This run uses the IHP SG13G2 PDK with a modified .lib file. The gates' delay, capacitance and power values were changed, so the results differ from those of the original IHP SG13G2. The other PDK files (.lef, .gds, wire RC) are unchanged.

===== config.mk =====
export PLATFORM = ihp-sg13g2
export DESIGN_NAME = register_file_mult_flat
export DESIGN_NICKNAME = d
export VERILOG_FILES = /design/src/rtl/register_file_mult_if.sv /design/src/rtl/register_file_mult.sv /design/src/flat_wrapper.sv
export SDC_FILE = /design/constraint.sdc
export NUM_CORES = 2
export LEC_CHECK = 0
export BUFFER_PORTS_ARGS = -buffer_cell sg13g2_buf_2
export CAP_MARGIN = 15
export CORE_MARGIN = 24
export CORE_UTILIZATION = 25
export DETAILED_ROUTE_END_ITERATION = 8
export LIB_FILES = /design/modified/sg13g2_stdcell_typ_1p20V_25C.lib
export PLACE_DENSITY_LB_ADDON = 0.15
export SLEW_MARGIN = 20
export SYNTH_ARGS = -nofsm -noshare
export SYNTH_HDL_FRONTEND = slang
export SYNTH_SLANG_ARGS = --single-unit

===== constraint.sdc =====
create_clock -name clk -period 14.1 [get_ports clk]
set_clock_uncertainty 0.1 [all_clocks]
set_input_delay 1.41 -clock clk [delete_from_list [all_inputs] [get_ports clk]]
set_output_delay 1.41 -clock clk [all_outputs]
set_load 0.01 [all_outputs]

===== src/rtl/register_file_mult_if.sv =====
// Bus between issue logic and register_file_mult: read/write ports, PC/CSPR loads,
// write handshake and multiplier operands/result.
interface register_file_mult_if;
    logic [3:0]  in_address_1;
    logic [3:0]  in_address_2;
    logic [3:0]  in_address_3;
    logic [3:0]  in_address_4;
    logic        read_enable;
    logic [3:0]  write_address;
    logic [31:0] write_data;
    logic        write_enable;
    logic [3:0]  write_address_2;
    logic [31:0] write_data_2;
    logic        write_enable_2;
    logic [31:0] pc_update;
    logic        pc_write;
    logic [31:0] cspr_update;
    logic        cspr_write;
    logic [31:0] Rs;
    logic [31:0] Rm;
    logic [31:0] out_data_1;
    logic [31:0] out_data_2;
    logic [31:0] out_data_3;
    logic [31:0] pc;
    logic [31:0] cspr;
    logic        req;
    logic        ack;
    logic [31:0] result;

    modport slave (
        input  in_address_1, in_address_2, in_address_3, in_address_4, read_enable,
        input  write_address, write_data, write_enable,
        input  write_address_2, write_data_2, write_enable_2,
        input  pc_update, pc_write, cspr_update, cspr_write, Rs, Rm,
        output out_data_1, out_data_2, out_data_3, pc, cspr, req, ack, result
    );

    modport master (
        output in_address_1, in_address_2, in_address_3, in_address_4, read_enable,
        output write_address, write_data, write_enable,
        output write_address_2, write_data_2, write_enable_2,
        output pc_update, pc_write, cspr_update, cspr_write, Rs, Rm,
        input  out_data_1, out_data_2, out_data_3, pc, cspr, req, ack, result
    );
endinterface


===== src/rtl/register_file_mult.sv =====
// 15 GPRs + PC (address 15) + CSPR, dual write / triple read, write req/ack, 32x32 multiplier.
// Optional: define REGFILE_BYPASS_EN to forward same-edge write data to the read ports.
module register_file_mult (
    input logic               clk,
    input logic               rst,
    register_file_mult_if.slave bus
);
    localparam int unsigned NUM_GPR = 15;
    localparam logic [3:0]  PC_ADDR = 4'd15;

    logic [31:0] regs      [NUM_GPR];
    logic [31:0] regs_next [NUM_GPR];
    logic [31:0] pc_q, pc_next;
    logic [31:0] cspr_q, cspr_next;
    logic [31:0] out_q [3];
    logic [31:0] rd_data [3];
    logic [3:0]  rd_addr [3];
    logic        ack_q;
    logic        commit;

    // Reserved address port; folded into a deliberately unused net.
    logic unused_addr4;
    assign unused_addr4 = ^bus.in_address_4;

    // A write commits on any enabled port unless the previous commit is still being acked.
    assign commit = (bus.write_enable | bus.write_enable_2) & ~ack_q;

    always_comb begin
        // NOTE: every target gets its hold value first so no path leaves a latch;
        // later assignments then override earlier ones, encoding port1 < port2 < pc_write.
        regs_next = regs;
        pc_next   = pc_q;
        cspr_next = bus.cspr_write ? bus.cspr_update : cspr_q;
        if (commit && bus.write_enable) begin
            if (bus.write_address == PC_ADDR) pc_next = bus.write_data;
            else                              regs_next[bus.write_address] = bus.write_data;
        end
        if (commit && bus.write_enable_2) begin
            if (bus.write_address_2 == PC_ADDR) pc_next = bus.write_data_2;
            else                                regs_next[bus.write_address_2] = bus.write_data_2;
        end
        if (bus.pc_write) pc_next = bus.pc_update;
    end

    assign rd_addr[0] = bus.in_address_1;
    assign rd_addr[1] = bus.in_address_2;
    assign rd_addr[2] = bus.in_address_3;

    always_comb begin
        for (int i = 0; i < 3; i++) begin
`ifdef REGFILE_BYPASS_EN
            rd_data[i] = (rd_addr[i] == PC_ADDR) ? pc_next : regs_next[rd_addr[i]];
`else
            rd_data[i] = (rd_addr[i] == PC_ADDR) ? pc_q : regs[rd_addr[i]];
`endif
        end
    end

    always_ff @(posedge clk or posedge rst) begin
        if (rst) begin
            // NOTE: the file must read back zero after reset, so it is built from
            // resettable flops rather than an uninitialised RAM macro.
            for (int i = 0; i < NUM_GPR; i++) regs[i] <= '0;
            for (int i = 0; i < 3; i++)       out_q[i] <= '0;
            pc_q   <= '0;
            cspr_q <= '0;
            ack_q  <= 1'b0;
        end else begin
            // NOTE: non-blocking so every flop samples the pre-edge values.
            regs   <= regs_next;
            pc_q   <= pc_next;
            cspr_q <= cspr_next;
            ack_q  <= commit;
            if (bus.read_enable) begin
                for (int i = 0; i < 3; i++) out_q[i] <= rd_data[i];
            end
        end
    end

    assign bus.out_data_1 = out_q[0];
    assign bus.out_data_2 = out_q[1];
    assign bus.out_data_3 = out_q[2];
    assign bus.pc         = pc_q;
    assign bus.cspr       = cspr_q;
    assign bus.ack        = ack_q;
    assign bus.req        = commit;
    // Low word of the product is the same for signed and unsigned operands.
    assign bus.result     = bus.Rs * bus.Rm;
endmodule


===== src/flat_wrapper.sv =====
// flat-port wrapper written by rule: the top's interface ports become plain ports
module register_file_mult_flat 
  (clk, rst, bus_in_address_1, bus_in_address_2, bus_in_address_3, bus_in_address_4, bus_read_enable, bus_write_address, bus_write_data, bus_write_enable, bus_write_address_2, bus_write_data_2, bus_write_enable_2, bus_pc_update, bus_pc_write, bus_cspr_update, bus_cspr_write, bus_Rs, bus_Rm, bus_out_data_1, bus_out_data_2, bus_out_data_3, bus_pc, bus_cspr, bus_req, bus_ack, bus_result);
  register_file_mult_if bus_i ();
  input logic clk;
  input logic rst;
  input wire logic [$bits(bus_i.in_address_1)-1:0] bus_in_address_1;
  input wire logic [$bits(bus_i.in_address_2)-1:0] bus_in_address_2;
  input wire logic [$bits(bus_i.in_address_3)-1:0] bus_in_address_3;
  input wire logic [$bits(bus_i.in_address_4)-1:0] bus_in_address_4;
  input wire logic [$bits(bus_i.read_enable)-1:0] bus_read_enable;
  input wire logic [$bits(bus_i.write_address)-1:0] bus_write_address;
  input wire logic [$bits(bus_i.write_data)-1:0] bus_write_data;
  input wire logic [$bits(bus_i.write_enable)-1:0] bus_write_enable;
  input wire logic [$bits(bus_i.write_address_2)-1:0] bus_write_address_2;
  input wire logic [$bits(bus_i.write_data_2)-1:0] bus_write_data_2;
  input wire logic [$bits(bus_i.write_enable_2)-1:0] bus_write_enable_2;
  input wire logic [$bits(bus_i.pc_update)-1:0] bus_pc_update;
  input wire logic [$bits(bus_i.pc_write)-1:0] bus_pc_write;
  input wire logic [$bits(bus_i.cspr_update)-1:0] bus_cspr_update;
  input wire logic [$bits(bus_i.cspr_write)-1:0] bus_cspr_write;
  input wire logic [$bits(bus_i.Rs)-1:0] bus_Rs;
  input wire logic [$bits(bus_i.Rm)-1:0] bus_Rm;
  output wire logic [$bits(bus_i.out_data_1)-1:0] bus_out_data_1;
  output wire logic [$bits(bus_i.out_data_2)-1:0] bus_out_data_2;
  output wire logic [$bits(bus_i.out_data_3)-1:0] bus_out_data_3;
  output wire logic [$bits(bus_i.pc)-1:0] bus_pc;
  output wire logic [$bits(bus_i.cspr)-1:0] bus_cspr;
  output wire logic [$bits(bus_i.req)-1:0] bus_req;
  output wire logic [$bits(bus_i.ack)-1:0] bus_ack;
  output wire logic [$bits(bus_i.result)-1:0] bus_result;
  assign bus_i.in_address_1 = bus_in_address_1;
  assign bus_i.in_address_2 = bus_in_address_2;
  assign bus_i.in_address_3 = bus_in_address_3;
  assign bus_i.in_address_4 = bus_in_address_4;
  assign bus_i.read_enable = bus_read_enable;
  assign bus_i.write_address = bus_write_address;
  assign bus_i.write_data = bus_write_data;
  assign bus_i.write_enable = bus_write_enable;
  assign bus_i.write_address_2 = bus_write_address_2;
  assign bus_i.write_data_2 = bus_write_data_2;
  assign bus_i.write_enable_2 = bus_write_enable_2;
  assign bus_i.pc_update = bus_pc_update;
  assign bus_i.pc_write = bus_pc_write;
  assign bus_i.cspr_update = bus_cspr_update;
  assign bus_i.cspr_write = bus_cspr_write;
  assign bus_i.Rs = bus_Rs;
  assign bus_i.Rm = bus_Rm;
  assign bus_out_data_1 = bus_i.out_data_1;
  assign bus_out_data_2 = bus_i.out_data_2;
  assign bus_out_data_3 = bus_i.out_data_3;
  assign bus_pc = bus_i.pc;
  assign bus_cspr = bus_i.cspr;
  assign bus_req = bus_i.req;
  assign bus_ack = bus_i.ack;
  assign bus_result = bus_i.result;
  register_file_mult u_core (.clk(clk), .rst(rst), .bus(bus_i));
endmodule

===== ihp-sg13g2_excerpts/config.mk =====
# From ihp-sg13g2/config.mk (excerpt)
# The design's config.mk overrides what is set with ?=.
export DONT_USE_CELLS += \
sg13g2_lgcp_1 \
sg13g2_sighold \
sg13g2_slgcp_1 \
sg13g2_dfrbp_2
export CORE_MARGIN ?= 17.5
export PLACE_DENSITY ?= 0.65
export MIN_ROUTING_LAYER    ?= Metal2
export MAX_ROUTING_LAYER    ?= Metal5

===== ihp-sg13g2_excerpts/tech.lef =====
# From ihp-sg13g2/lef/sg13g2_tech.lef (excerpt)
LAYER Metal1
  TYPE ROUTING ;
  DIRECTION HORIZONTAL ;
  PITCH 0.42 ;
  WIDTH 0.16 ;
END Metal1
LAYER Metal2
  TYPE ROUTING ;
  DIRECTION VERTICAL ;
  PITCH 0.48 ;
  WIDTH 0.20 ;
END Metal2
LAYER Metal3
  TYPE ROUTING ;
  DIRECTION HORIZONTAL ;
  PITCH 0.42 ;
  WIDTH 0.20 ;
END Metal3
LAYER Metal4
  TYPE ROUTING ;
  DIRECTION VERTICAL ;
  PITCH 0.48 ;
  WIDTH 0.20 ;
END Metal4
LAYER Metal5
  TYPE ROUTING ;
  DIRECTION HORIZONTAL ;
  PITCH 0.42 ;
  WIDTH 0.20 ;
END Metal5
# From ihp-sg13g2/lef/sg13g2_stdcell.lef (excerpt)
SITE CoreSite
  CLASS CORE ;
  SIZE 0.48 BY 3.78 ;
END CoreSite

===== ihp-sg13g2_excerpts/setRC.tcl =====
# From ihp-sg13g2/setRC.tcl (excerpt)
# kohm/um and pF/um, for estimates until the routed wires are extracted.
set_layer_rc -layer Metal2 -resistance 2.53519E-03 -capacitance 1.69121E-04
set_layer_rc -layer Metal3 -resistance 1.54329E-03 -capacitance 1.82832E-04
set_layer_rc -layer Metal4 -resistance 6.31424E-04 -capacitance 1.66454E-04
set_layer_rc -layer Metal5 -resistance 6.84051E-04 -capacitance 8.57431E-05
set_wire_rc -signal -resistance 2.07259E-03 -capacitance 1.73072E-04
set_wire_rc -clock -resistance 2.48603E-03 -capacitance 1.44812E-04

===== ihp-sg13g2_excerpts/modified/cells.lib =====
/* modified .lib: these are not the original PDK's values */
/* Excerpt of the modified library that the flow read. Cells: for some kinds of gate, the type with
   the most instances after synthesis. Some cells of the worst setup path after layout are included.
   Some of that path's arcs have their delay table, with only the index points near the path's slews
   and loads. Where several tables fit an arc's edges, the slowest sets its delay; tables that set
   no delay on this path are left out. The other tables are samples, cut to their first index
   points. Other cells, attributes and tables are omitted. */
/* /design/modified/sg13g2_stdcell_typ_1p20V_25C.lib (modified) */
library (sg13g2_stdcell_typ_1p20V_25C) {
  delay_model : table_lookup;
  capacitive_load_unit (1,pf);
  leakage_power_unit : "1pW";
  time_unit : "1ns";
  voltage_unit : "1V";
  nom_voltage : 1.2;
  power_lut_template (POWER_7x7ds1) {
    variable_1 : input_transition_time;
    variable_2 : total_output_net_capacitance;
  }
  lu_table_template (TIMING_DELAY_7x7ds1) {
    variable_1 : input_net_transition;
    variable_2 : total_output_net_capacitance;
  }
  power_lut_template (passive_POWER_7x1ds1) {
    variable_1 : input_transition_time;
  }
  cell (sg13g2_a21oi_1) {
    area : 9.072;
    cell_leakage_power : 124.78;
    pin (Y) {
      direction : "output";
      function : "!((A1*A2)+B1)";
    }
    pin (A1) {
      direction : "input";
      capacitance : 0.00304406;
      rise_capacitance : 0.00301578;
      fall_capacitance : 0.00307234;
    }
    pin (A2) {
      direction : "input";
      capacitance : 0.00307998;
      rise_capacitance : 0.00312678;
      fall_capacitance : 0.00303319;
    }
    pin (B1) {
      direction : "input";
      capacitance : 0.00290707;
      rise_capacitance : 0.00297829;
      fall_capacitance : 0.00283587;
    }
  }
  cell (sg13g2_a21oi_2) {
    area : 14.5152;
    pin (Y) {
      direction : "output";
      function : "!((A1*A2)+B1)";
      timing () {
        related_pin : "A1";
        timing_sense : negative_unate;
        timing_type : combinational;
        cell_rise (TIMING_DELAY_7x7ds1) {
          index_1 ("0.0186, 0.0966, 0.174, 0.3294");
          index_2 ("0.0468, 0.078");
          values ( \
            "0.135675, 0.204442", \
            "0.160279, 0.229395", \
            "0.180896, 0.250881", \
            "0.217135, 0.29184" \
          );
        }
      }
    }
    pin (A1) {
      direction : "input";
      capacitance : 0.00587117;
      rise_capacitance : 0.00581569;
      fall_capacitance : 0.00592664;
    }
    pin (A2) {
      direction : "input";
      capacitance : 0.00614108;
      rise_capacitance : 0.00623307;
      fall_capacitance : 0.00604909;
    }
    pin (B1) {
      direction : "input";
      capacitance : 0.00569651;
      rise_capacitance : 0.00583947;
      fall_capacitance : 0.00555355;
    }
  }
  cell (sg13g2_and2_1) {
    area : 9.072;
    cell_leakage_power : 143.114;
    pin (X) {
      direction : "output";
      function : "(A*B)";
      timing () {
        related_pin : "A";
        timing_sense : positive_unate;
        timing_type : combinational;
        cell_rise (TIMING_DELAY_7x7ds1) {
          index_1 ("0.0186, 0.0966");
          index_2 ("0.001, 0.0234, 0.039");
          values ( \
            "0.0444193, 0.0905049, 0.119786", \
            "0.0659864, 0.112724, 0.141954" \
          );
        }
      }
    }
    pin (A) {
      direction : "input";
      capacitance : 0.00254256;
      rise_capacitance : 0.00254437;
      fall_capacitance : 0.00254074;
    }
    pin (B) {
      direction : "input";
      capacitance : 0.00253612;
      rise_capacitance : 0.0025895;
      fall_capacitance : 0.00248274;
    }
  }
  cell (sg13g2_buf_1) {
    area : 7.2576;
    cell_leakage_power : 101.492;
    pin (X) {
      direction : "output";
      function : "A";
    }
    pin (A) {
      direction : "input";
      capacitance : 0.00235393;
      rise_capacitance : 0.00238444;
      fall_capacitance : 0.00232341;
    }
  }
  cell (sg13g2_buf_2) {
    area : 9.072;
    pin (X) {
      direction : "output";
      function : "A";
      timing () {
        related_pin : "A";
        timing_sense : positive_unate;
        timing_type : combinational;
        cell_rise (TIMING_DELAY_7x7ds1) {
          index_1 ("0.0186, 0.0966, 0.174");
          index_2 ("0.001, 0.0468");
          values ( \
            "0.0409299, 0.0921275", \
            "0.0682611, 0.120248", \
            "0.0859451, 0.139013" \
          );
        }
      }
    }
    pin (A) {
      direction : "input";
      capacitance : 0.00272403;
      rise_capacitance : 0.00276952;
      fall_capacitance : 0.00267854;
    }
  }
  cell (sg13g2_dfrbpq_1) {
    area : 48.9888;
    cell_leakage_power : 842.351;
    pin (Q) {
      direction : "output";
      function : "IQ";
      timing () {
        related_pin : "CLK";
        timing_sense : non_unate;
        timing_type : rising_edge;
        cell_rise (TIMING_DELAY_7x7ds1) {
          index_1 ("0.0186, 0.0966");
          index_2 ("0.001, 0.0234");
          values ( \
            "0.131302, 0.186107", \
            "0.162862, 0.21815" \
          );
        }
      }
    }
    pin (CLK) {
      direction : "input";
      capacitance : 0.00360058;
      rise_capacitance : 0.00386016;
      fall_capacitance : 0.00329775;
      internal_power () {
        rise_power (passive_POWER_7x1ds1) {
          index_1 ("0.0186, 0.0966");
          values ( \
            "0.0135876, 0.0131124" \
          );
        }
      }
    }
    pin (D) {
      direction : "input";
      capacitance : 0.00184551;
      rise_capacitance : 0.00183239;
      fall_capacitance : 0.00185864;
    }
    pin (RESET_B) {
      direction : "input";
      capacitance : 0.00661266;
      rise_capacitance : 0.00662557;
      fall_capacitance : 0.00660189;
    }
    ff (IQ,IQN) {
      clear : "RESET_B'";
      clocked_on : "CLK";
      next_state : "D";
    }
  }
  cell (sg13g2_inv_1) {
    area : 5.4432;
    cell_leakage_power : 66.1534;
    pin (Y) {
      direction : "output";
      function : "!(A)";
      timing () {
        related_pin : "A";
        timing_sense : negative_unate;
        timing_type : combinational;
        cell_rise (TIMING_DELAY_7x7ds1) {
          index_1 ("0.0186, 0.0966");
          index_2 ("0.001, 0.0234, 0.039");
          values ( \
            "0.0172743, 0.0713134, 0.107635", \
            "0.0334601, 0.106998, 0.144767" \
          );
        }
      }
    }
    pin (A) {
      direction : "input";
      capacitance : 0.00392841;
      rise_capacitance : 0.0039993;
      fall_capacitance : 0.00385752;
    }
  }
  cell (sg13g2_mux4_1) {
    area : 38.1024;
    cell_leakage_power : 520.772;
    pin (X) {
      direction : "output";
      function : "(A0*(!S0*!S1))+(A1*(S0*!S1))+(A2*(!S0*S1))+(A3*(S0*S1))";
      timing () {
        related_pin : "A0";
        timing_sense : positive_unate;
        timing_type : combinational;
        cell_rise (TIMING_DELAY_7x7ds1) {
          index_1 ("0.0186, 0.0966");
          index_2 ("0.001, 0.0234, 0.039");
          values ( \
            "0.142993, 0.225862, 0.272628", \
            "0.177264, 0.260274, 0.307057" \
          );
        }
      }
      internal_power () {
        related_pin : "S1";
        rise_power (POWER_7x7ds1) {
          index_1 ("0.0186, 0.0966, 0.174");
          index_2 ("0.001, 0.0234");
          values ( \
            "0.012642, 0.0131506", \
            "0.0131408, 0.0137569", \
            "0.0136031, 0.0140691" \
          );
        }
      }
    }
    pin (A0) {
      direction : "input";
      capacitance : 0.00350582;
      rise_capacitance : 0.00356061;
      fall_capacitance : 0.00345104;
    }
    pin (A1) {
      direction : "input";
      capacitance : 0.00347727;
      rise_capacitance : 0.00352869;
      fall_capacitance : 0.00342586;
    }
    pin (A2) {
      direction : "input";
      capacitance : 0.00350412;
      rise_capacitance : 0.00355673;
      fall_capacitance : 0.00345152;
    }
    pin (A3) {
      direction : "input";
      capacitance : 0.00358194;
      rise_capacitance : 0.00363307;
      fall_capacitance : 0.0035308;
    }
    pin (S0) {
      direction : "input";
      capacitance : 0.0103935;
      rise_capacitance : 0.0123866;
      fall_capacitance : 0.00840029;
    }
    pin (S1) {
      direction : "input";
      capacitance : 0.00632274;
      rise_capacitance : 0.00639236;
      fall_capacitance : 0.00625313;
    }
  }
  cell (sg13g2_nand2_1) {
    area : 7.2576;
    cell_leakage_power : 113.744;
    pin (Y) {
      direction : "output";
      function : "!(A*B)";
    }
    pin (A) {
      direction : "input";
      capacitance : 0.00360741;
      rise_capacitance : 0.00365955;
      fall_capacitance : 0.00355528;
    }
    pin (B) {
      direction : "input";
      capacitance : 0.00372265;
      rise_capacitance : 0.00387004;
      fall_capacitance : 0.00357525;
    }
  }
  cell (sg13g2_nand3_1) {
    area : 9.072;
    pin (Y) {
      direction : "output";
      function : "!(A*B*C)";
      timing () {
        related_pin : "B";
        timing_sense : negative_unate;
        timing_type : combinational;
        cell_fall (TIMING_DELAY_7x7ds1) {
          index_1 ("0.0186, 0.0966");
          index_2 ("0.0234, 0.039");
          values ( \
            "0.10564, 0.157721", \
            "0.124916, 0.17726" \
          );
        }
      }
    }
    pin (A) {
      direction : "input";
      capacitance : 0.00359971;
      rise_capacitance : 0.00364467;
      fall_capacitance : 0.00355475;
    }
    pin (B) {
      direction : "input";
      capacitance : 0.00376186;
      rise_capacitance : 0.00389364;
      fall_capacitance : 0.00363009;
    }
    pin (C) {
      direction : "input";
      capacitance : 0.00372396;
      rise_capacitance : 0.00387531;
      fall_capacitance : 0.00357261;
    }
  }
  cell (sg13g2_nand4_1) {
    area : 10.8864;
    pin (Y) {
      direction : "output";
      function : "!(A*B*C*D)";
      timing () {
        related_pin : "C";
        timing_sense : negative_unate;
        timing_type : combinational;
        cell_rise (TIMING_DELAY_7x7ds1) {
          index_1 ("0.0966, 0.174, 0.3294");
          index_2 ("0.001, 0.0234");
          values ( \
            "0.0362264, 0.0792915", \
            "0.0463737, 0.0993266", \
            "0.0599245, 0.131123" \
          );
        }
      }
    }
    pin (A) {
      direction : "input";
      capacitance : 0.00358879;
      rise_capacitance : 0.00362809;
      fall_capacitance : 0.00354947;
    }
    pin (B) {
      direction : "input";
      capacitance : 0.00376292;
      rise_capacitance : 0.00388373;
      fall_capacitance : 0.00364211;
    }
    pin (C) {
      direction : "input";
      capacitance : 0.00378634;
      rise_capacitance : 0.00392303;
      fall_capacitance : 0.00364965;
    }
    pin (D) {
      direction : "input";
      capacitance : 0.00374917;
      rise_capacitance : 0.00390159;
      fall_capacitance : 0.00359677;
    }
  }
  cell (sg13g2_nor2b_1) {
    area : 9.072;
    cell_leakage_power : 201.9;
    pin (Y) {
      direction : "output";
      function : "!(A+!B_N)";
      timing () {
        related_pin : "A";
        timing_sense : negative_unate;
        timing_type : combinational;
        cell_rise (TIMING_DELAY_7x7ds1) {
          index_1 ("0.0186, 0.0966");
          index_2 ("0.001, 0.0234");
          values ( \
            "0.032143, 0.15296", \
            "0.0530112, 0.185058" \
          );
        }
      }
    }
    pin (A) {
      direction : "input";
      capacitance : 0.00321583;
      rise_capacitance : 0.00329712;
      fall_capacitance : 0.00313454;
    }
    pin (B_N) {
      direction : "input";
      capacitance : 0.00249252;
      rise_capacitance : 0.00252574;
      fall_capacitance : 0.00245931;
    }
  }
  cell (sg13g2_o21ai_1) {
    area : 9.072;
    cell_leakage_power : 165.898;
    pin (Y) {
      direction : "output";
      function : "!((A1+A2)*B1)";
      timing () {
        related_pin : "A1";
        timing_sense : negative_unate;
        timing_type : combinational;
        cell_fall (TIMING_DELAY_7x7ds1) {
          index_1 ("0.0966, 0.174, 0.3294");
          index_2 ("0.001, 0.0234, 0.039");
          values ( \
            "0.0578376, 0.139478, 0.190971", \
            "0.0710099, 0.162975, 0.216502", \
            "0.0880613, 0.201094, 0.260661" \
          );
        }
      }
    }
    pin (A1) {
      direction : "input";
      capacitance : 0.00411329;
      rise_capacitance : 0.0042263;
      fall_capacitance : 0.00400028;
    }
    pin (A2) {
      direction : "input";
      capacitance : 0.00407553;
      rise_capacitance : 0.0043036;
      fall_capacitance : 0.00384747;
    }
    pin (B1) {
      direction : "input";
      capacitance : 0.00391575;
      rise_capacitance : 0.00402554;
      fall_capacitance : 0.00380596;
    }
  }
  cell (sg13g2_or2_1) {
    area : 9.072;
    cell_leakage_power : 121.789;
    pin (X) {
      direction : "output";
      function : "(A+B)";
      timing () {
        related_pin : "A";
        timing_sense : positive_unate;
        timing_type : combinational;
        cell_rise (TIMING_DELAY_7x7ds1) {
          index_1 ("0.0186, 0.0966");
          index_2 ("0.001, 0.0234, 0.039");
          values ( \
            "0.0349474, 0.0758514, 0.10278", \
            "0.0579888, 0.0992174, 0.126179" \
          );
        }
      }
    }
    pin (A) {
      direction : "input";
      capacitance : 0.00269094;
      rise_capacitance : 0.00268064;
      fall_capacitance : 0.00270123;
    }
    pin (B) {
      direction : "input";
      capacitance : 0.00250386;
      rise_capacitance : 0.00256037;
      fall_capacitance : 0.00244734;
    }
  }
  cell (sg13g2_xnor2_1) {
    area : 14.5152;
    cell_leakage_power : 159.709;
    pin (Y) {
      direction : "output";
      function : "!(A^B)";
      timing () {
        related_pin : "A";
        timing_sense : positive_unate;
        timing_type : combinational;
        when : "B";
        cell_rise (TIMING_DELAY_7x7ds1) {
          index_1 ("0.0186, 0.0966, 0.174, 0.3294");
          index_2 ("0.001, 0.0234, 0.039, 0.0648");
          values ( \
            "0.0576106, 0.111313, 0.145488, 0.201903", \
            "0.0820889, 0.13657, 0.170913, 0.227411", \
            "0.098833, 0.154191, 0.188667, 0.2452", \
            "0.123034, 0.180141, 0.214634, 0.271279" \
          );
        }
      }
      timing () {
        related_pin : "A";
        timing_sense : non_unate;
        timing_type : combinational;
        cell_rise (TIMING_DELAY_7x7ds1) {
          index_1 ("0.0186, 0.0966, 0.174, 0.3294");
          index_2 ("0.001, 0.0234, 0.039, 0.0648, 0.108");
          values ( \
            "0.0429729, 0.147268, 0.218314, 0.335838, 0.532229", \
            "0.0647309, 0.172681, 0.244014, 0.361612, 0.558169", \
            "0.0782473, 0.19463, 0.26658, 0.384224, 0.580935", \
            "0.0962852, 0.233454, 0.310026, 0.429984, 0.627212" \
          );
        }
      }
      internal_power () {
        related_pin : "B";
        rise_power (POWER_7x7ds1) {
          index_1 ("0.0186, 0.0966, 0.174");
          index_2 ("0.001, 0.0234");
          values ( \
            "0.00835239, 0.00831768", \
            "0.00799834, 0.00816388", \
            "0.0080042, 0.00817851" \
          );
        }
      }
    }
    pin (A) {
      direction : "input";
      capacitance : 0.00663371;
      rise_capacitance : 0.00667288;
      fall_capacitance : 0.00659455;
    }
    pin (B) {
      direction : "input";
      capacitance : 0.00600421;
      rise_capacitance : 0.00602934;
      fall_capacitance : 0.00597907;
    }
  }
  cell (sg13g2_xor2_1) {
    area : 14.5152;
    pin (X) {
      direction : "output";
      function : "(A^B)";
      timing () {
        related_pin : "A";
        timing_sense : positive_unate;
        timing_type : combinational;
        when : "!B";
        cell_rise (TIMING_DELAY_7x7ds1) {
          index_1 ("0.0186, 0.0966, 0.174, 0.3294");
          index_2 ("0.001, 0.0234");
          values ( \
            "0.05675, 0.162456", \
            "0.0858746, 0.191045", \
            "0.105553, 0.210225", \
            "0.134564, 0.23866" \
          );
        }
      }
    }
    pin (A) {
      direction : "input";
      capacitance : 0.00677942;
      rise_capacitance : 0.00686011;
      fall_capacitance : 0.00669872;
    }
    pin (B) {
      direction : "input";
      capacitance : 0.00606002;
      rise_capacitance : 0.00615579;
      fall_capacitance : 0.00596425;
    }
  }
}

(results with the modified .lib)
Use of the excerpt's cells after synthesis
Instances and area
  nand2_1: count 1301, total area 9442.1 sq um
  buf_1: count 1172, total area 8505.9 sq um
  o21ai_1: count 917, total area 8319.0 sq um
  a21oi_1: count 774, total area 7021.7 sq um
  xnor2_1: count 756, total area 10973.5 sq um
  dfrbpq_1: count 641, total area 31401.8 sq um
  nor2b_1: count 597, total area 5416.0 sq um
  mux4_1: count 388, total area 14783.7 sq um
  xor2_1: count 186, total area 2699.8 sq um
  and2_1: count 134, total area 1215.6 sq um
  or2_1: count 119, total area 1079.6 sq um
  inv_1: count 73, total area 397.4 sq um
  buf_2: count 56, total area 508.0 sq um
  nand4_1: count 55, total area 598.8 sq um
  nand3_1: count 31, total area 281.2 sq um
  a21oi_2: count 4, total area 58.1 sq um
  types not in the excerpt (22): count 990, total area 11928.8 sq um
  all cells: count 8194, total area 114631.1 sq um

Worst setup path after layout, arc by arc
Extracted parasitics: loads include the wires, and delays are computed at the effective capacitance, not at the whole load.
Start of the path
  path kind: input-to-output
  arrival at the input port: 1.4100 ns
Arc by arc
  buf_2: arc A -> X, edge in and out rise -> rise, input wire delay 0.0000 ns, input transition 0.0001 ns, load capacitance 0.0171 pF, arc delay 0.0522 ns
  buf_1: arc A -> X, edge in and out rise -> rise, input wire delay 0.0003 ns, input transition 0.0323 ns, load capacitance 0.0575 pF, arc delay 0.1572 ns
  buf_1: arc A -> X, edge in and out rise -> rise, input wire delay 0.0016 ns, input transition 0.1740 ns, load capacitance 0.0487 pF, arc delay 0.1757 ns
  a22oi_1: arc A1 -> Y, edge in and out rise -> fall, input wire delay 0.0009 ns, input transition 0.1484 ns, load capacitance 0.0051 pF, arc delay 0.0843 ns
  o21ai_1: arc A2 -> Y, edge in and out fall -> rise, input wire delay 0.0000 ns, input transition 0.0595 ns, load capacitance 0.0202 pF, arc delay 0.1675 ns
  xnor2_1: arc A -> Y, edge in and out rise -> rise, input wire delay 0.0004 ns, input transition 0.1798 ns, load capacitance 0.0067 pF, arc delay 0.1138 ns
  xnor2_1: arc B -> Y, edge in and out rise -> rise, input wire delay 0.0001 ns, input transition 0.0791 ns, load capacitance 0.0135 pF, arc delay 0.1158 ns
  xor2_1: arc B -> X, edge in and out rise -> rise, input wire delay 0.0002 ns, input transition 0.1114 ns, load capacitance 0.0222 pF, arc delay 0.1848 ns
  xor2_1: arc A -> X, edge in and out rise -> rise, input wire delay 0.0002 ns, input transition 0.1695 ns, load capacitance 0.0068 pF, arc delay 0.1314 ns
  xnor2_1: arc B -> Y, edge in and out rise -> rise, input wire delay 0.0001 ns, input transition 0.0728 ns, load capacitance 0.0262 pF, arc delay 0.1745 ns
  xor2_1: arc A -> X, edge in and out rise -> rise, input wire delay 0.0005 ns, input transition 0.1877 ns, load capacitance 0.0180 pF, arc delay 0.1874 ns
  xnor2_1: arc A -> Y, edge in and out rise -> rise, input wire delay 0.0001 ns, input transition 0.1434 ns, load capacitance 0.0405 pF, arc delay 0.2638 ns
  [... 5 more ...]
  a221oi_1: arc B2 -> Y, edge in and out fall -> rise, input wire delay 0.0006 ns, input transition 0.1341 ns, load capacitance 0.0153 pF, arc delay 0.2105 ns
  o21ai_1: arc A1 -> Y, edge in and out rise -> fall, input wire delay 0.0003 ns, input transition 0.1917 ns, load capacitance 0.0125 pF, arc delay 0.1213 ns
  nand3_1: arc A -> Y, edge in and out fall -> rise, input wire delay 0.0002 ns, input transition 0.0839 ns, load capacitance 0.0119 pF, arc delay 0.0471 ns
  nand3_1: arc B -> Y, edge in and out rise -> fall, input wire delay 0.0002 ns, input transition 0.0391 ns, load capacitance 0.0298 pF, arc delay 0.1314 ns
  nand4_1: arc C -> Y, edge in and out fall -> rise, input wire delay 0.0009 ns, input transition 0.1453 ns, load capacitance 0.0052 pF, arc delay 0.0518 ns
  nand4_1: arc C -> Y, edge in and out rise -> fall, input wire delay 0.0001 ns, input transition 0.0368 ns, load capacitance 0.0246 pF, arc delay 0.1527 ns
  a21oi_2: arc A1 -> Y, edge in and out fall -> rise, input wire delay 0.0008 ns, input transition 0.1634 ns, load capacitance 0.0473 pF, arc delay 0.1778 ns
  a21oi_2: arc A2 -> Y, edge in and out rise -> fall, input wire delay 0.0027 ns, input transition 0.1630 ns, load capacitance 0.0207 pF, arc delay 0.1027 ns
  o21ai_1: arc A2 -> Y, edge in and out fall -> rise, input wire delay 0.0002 ns, input transition 0.0684 ns, load capacitance 0.0049 pF, arc delay 0.0835 ns
  o21ai_1: arc A2 -> Y, edge in and out rise -> fall, input wire delay 0.0000 ns, input transition 0.0704 ns, load capacitance 0.0107 pF, arc delay 0.0780 ns
  xnor2_1: arc A -> Y, edge in and out fall -> rise, input wire delay 0.0002 ns, input transition 0.0640 ns, load capacitance 0.0164 pF, arc delay 0.1287 ns
  buf_2: arc A -> X, edge in and out rise -> rise, input wire delay 0.0004 ns, input transition 0.1296 ns, load capacitance 0.0133 pF, arc delay 0.0897 ns
End of the path
  arrival: 5.4034 ns
  required time: 12.5900 ns
  setup slack: 7.1866 ns

(results with the modified .lib)
==> impl_metrics.py <==
metrics = {
    "worst_setup_path": {
        "reg2regPathDepth": 8,
        "criticalPathCategory": "in -> out",
        "path_common_cell": "xnor2_1",
        "endpoint_kind": "primary output",
        "start_kind": "primary input",
        "critPathArrivalTime_ps": 5400,
        "crit_fanout": 8,
        "cp_slowest_cell": "xnor2_1",
        "cpPeakStageDelay_ps": 260,
        "required_ps": 12590,
        "r2r_slack_ps": 11180,
    },
    "cells_and_area": {
        "drive_gt1_share_pct": 6.47,
        "regArea_um2": 31400,
        "multi_input_area_um2": 72300,
        "instances_no_fill": 8354,
        "area_growth_pct": 4.50,
        "final.fill_count": 31400,
        "nets": 8560,
    },
    "sta": {
        "drv_fanout": 2,
        "max_slew.worst_pin.slew_ps": 1570,
        "finalCriticalPeriod_ps": 6910,
        "grt_setup_unrepaired": "false",
        "timing.final.ws_setup_ps": 7190,
        "fmax_mhz": 145,
        "hold_violations": 0,
        "final.setup.tns_ps": 0,
        "holdWs_ps": 185,
        "slew_headroom_pct": 37.5,
        "finalCritPeriodShare_pct": 49.0,
        "setup_viol": 0,
        "final_max_slew_viol_count": 0,
    },
    "clock_tree": {
        "path_clk_slew_ps": 20,
        "clock-sinks": 641,
        "holdBufCountCts": 0,
        "cts_root_buf": "buf_16",
        "cts_resized": 0,
        "cts-buffers-inserted": 98,
        "clock_latency_ps": 270,
        "cts_tree": "done",
        "cts_max_level": 4,
        "cts_buffer_depth": 3,
        "cts_setup_buffers": 0,
    },
    "routing": {
        "drtIter0Drc": 2626,
        "viasPerCell": 6.56,
        "wl_per_cell_um": 40.0,
        "drt-total-wl_mm": 334,
        "route.vias.total": 54800,
        "drt_first_pass_iters": 5,
        "ant_nets": 0,
        "drc": 0,
    },
    "power": {
        "leakagePower_nw": 35800,
        "ir_drop_v": 0.0142,
        "powerDensity_nw_per_um2": 141,
        "power.total_mw": 16.9,
    },
    "logic_synthesis": {
        "synth_compound_area_share_pct": 15.2,
        "synthMuxAreaShare_pct": 16.6,
        "synth-seq-cells": 641,
        "synth-xor-area-share_pct": 11.9,
        "seq_area_frac_synth_pct": 27.4,
        "synthesis.nets": 8417,
        "syn_inst": 8194,
        "synth_comb_area_leader": "simple AND/OR/NAND/NOR gates",
        "syn-cell-area_um2": 115000,
        "yosys_warnings": 1,
        "synth-simple-area-share_pct": 19.3,
        "avgSynthCellArea_um2": 14.0,
        "yosysUniqueCellTypes": 38,
    },
    "run": {
        "maxCapViolCount": 0,
    },
    "place": {
        "hpwl_mm": 276,
        "gp_congestion": 0.540,
        "io_buffers": 412,
        "placed_cells": 8237,
        "detailedPlace.worstSlack_ps": 7090,
    },
    "floorplan": {
        "nWellTaps": 0,
        "die_w_um": 725,
        "num_rows": 178,
        "coreArea_um2": 455000,
        "initial_utilization_pct": 25.2,
        "ios": 417,
        "dieArea_um2": 526000,
        "die_height_um": 725,
    },
    "run_status": {
        "status": "finished with violations",
        "violations": "max-fanout violations",
    },
    "grt": {
        "grt.total_usage_pct": 7.92,
        "antenna_found_initial": 16,
        "first_global_vias": 55900,
        "grt_pass1_wl_mm": 470,
        "grt_max_degree": 17,
        "gr-total-overflow": 0,
    },
    "worst_hold_path": {
        "hold_depth": 1,
        "hold_path_class": "reg -> reg",
    },
}
[through the flow]
| step | instance area, um2 | util [%] |
|---|---|---|
| after floorplan | 115000 | - |
| after global placement | 115000 | 25.2 |
| after detailed placement | 115000 | 25.2 |
| after CTS | 120000 | 26.3 |
| after global routing | 120000 | 26.3 |
| final | 120000 | 26.3 |
[report_power, final]
part | internal, mW | switching (mW) | total [mW]
Combinational | 4.82 | 5.14 | 9.96
Clock | 2.06 | 0.698 | 2.79
Sequential | 3.82 | 0.325 | 4.15
[state kept, by name, summed over array words and instances (netlist names)]
register and cells:
u_core.bus.ack 1, u_core.bus.cspr 32, u_core.bus.out_data_1 32, u_core.bus.out_data_2 32, u_core.bus.out_data_3 32, u_core.bus.pc 32
u_core.regs 480
[routing by layer]
metal / global-route usage (%) / vias to the layer above / wire (um)
Metal1: - / 28300 / -
Metal2: 18.1 / 25700 / 169000
Metal3: 13.9 / 742 / 159000
Metal4: 0.0705 / 24 / 5360
Metal5: 0 / - / 163
[area by class of cell]
| type | instances | area share (%) |
|---|---|---|
| antenna | 2 | 0.00909 |
| clock buffer | 114 | 4.32 |
| clock inverter | 1 | 0.00454 |
| inverter | 73 | 0.332 |
| multi-input combinational | 6177 | 60.3 |
| sequential | 641 | 26.2 |
| timing repair buffer | 1346 | 8.78 |
[layout by cell type (no fill, tap or decap), types with 119 or more instances in the layout]
cell / instances
nand2_1: 1301
buf_1: 934
o21ai_1: 917
a21oi_1: 774
xnor2_1: 756
dfrbpq_1: 641
nor2b_1: 597
buf_2: 412
mux4_1: 388
nor2_1: 339
mux2_1: 234
xor2_1: 186
and2_1: 134
a22oi_1: 119
or2_1: 119
[synthesized netlist by cell type, drive strengths merged]
library cell  count  area share [%]
a21oi           778             6.2
and3              8           0.089
nor4              4           0.047
mux2            235             3.7
nand3b           10            0.11
or4               2           0.025
nor3             28            0.23
and4              1           0.013
nand2b           99            0.78
and2            134             1.1
a22oi           119             1.1
a21o             46            0.51
nand4            55            0.52
nor2            341             2.2
or2             119            0.94
nand2          1305             8.3
or3               5           0.055
xnor2           756             9.6
o21ai           917             7.3
dfrbpq          641              27
inv              73            0.35
nand3            31            0.25
xor2            186             2.4
buf            1303             9.2
a221oi           12            0.15
mux4            388              13
nor2b           598             4.7
[critical path, delay by kind of cell]
kind | cells | cell delay, ps
XOR/XNOR | 9 | 1450
AND/OR/NAND/NOR | 4 | 380
AO/OA/AOI/OAI | 12 | 1640
buffers and inverters | 4 | 480
[logic make-up after synthesis]
logic type / Yosys count
AND/OR/NAND/NOR: 2740
AO/OA/AOI/OAI: 1872
buffers and inverters: 1376
XOR/XNOR: 942
flip-flops: 641
multiplexers: 623
[final timing paths]
check                                     startpoint                        end
hold / removal             u_core.bus.out_data_3[15]  u_core.bus.out_data_3[15]
setup / recovery                           bus_Rs[2]             bus_result[29]
hold reg to reg            u_core.bus.out_data_3[15]  u_core.bus.out_data_3[15]
min in group asynchronous                        rst           u_core.regs[290]
setup reg to reg                      u_core.bus.ack          u_core.bus.pc[28]
max in group asynchronous                        rst           u_core.regs[338]
No activity file was read; power rests on OpenSTA's default activity.
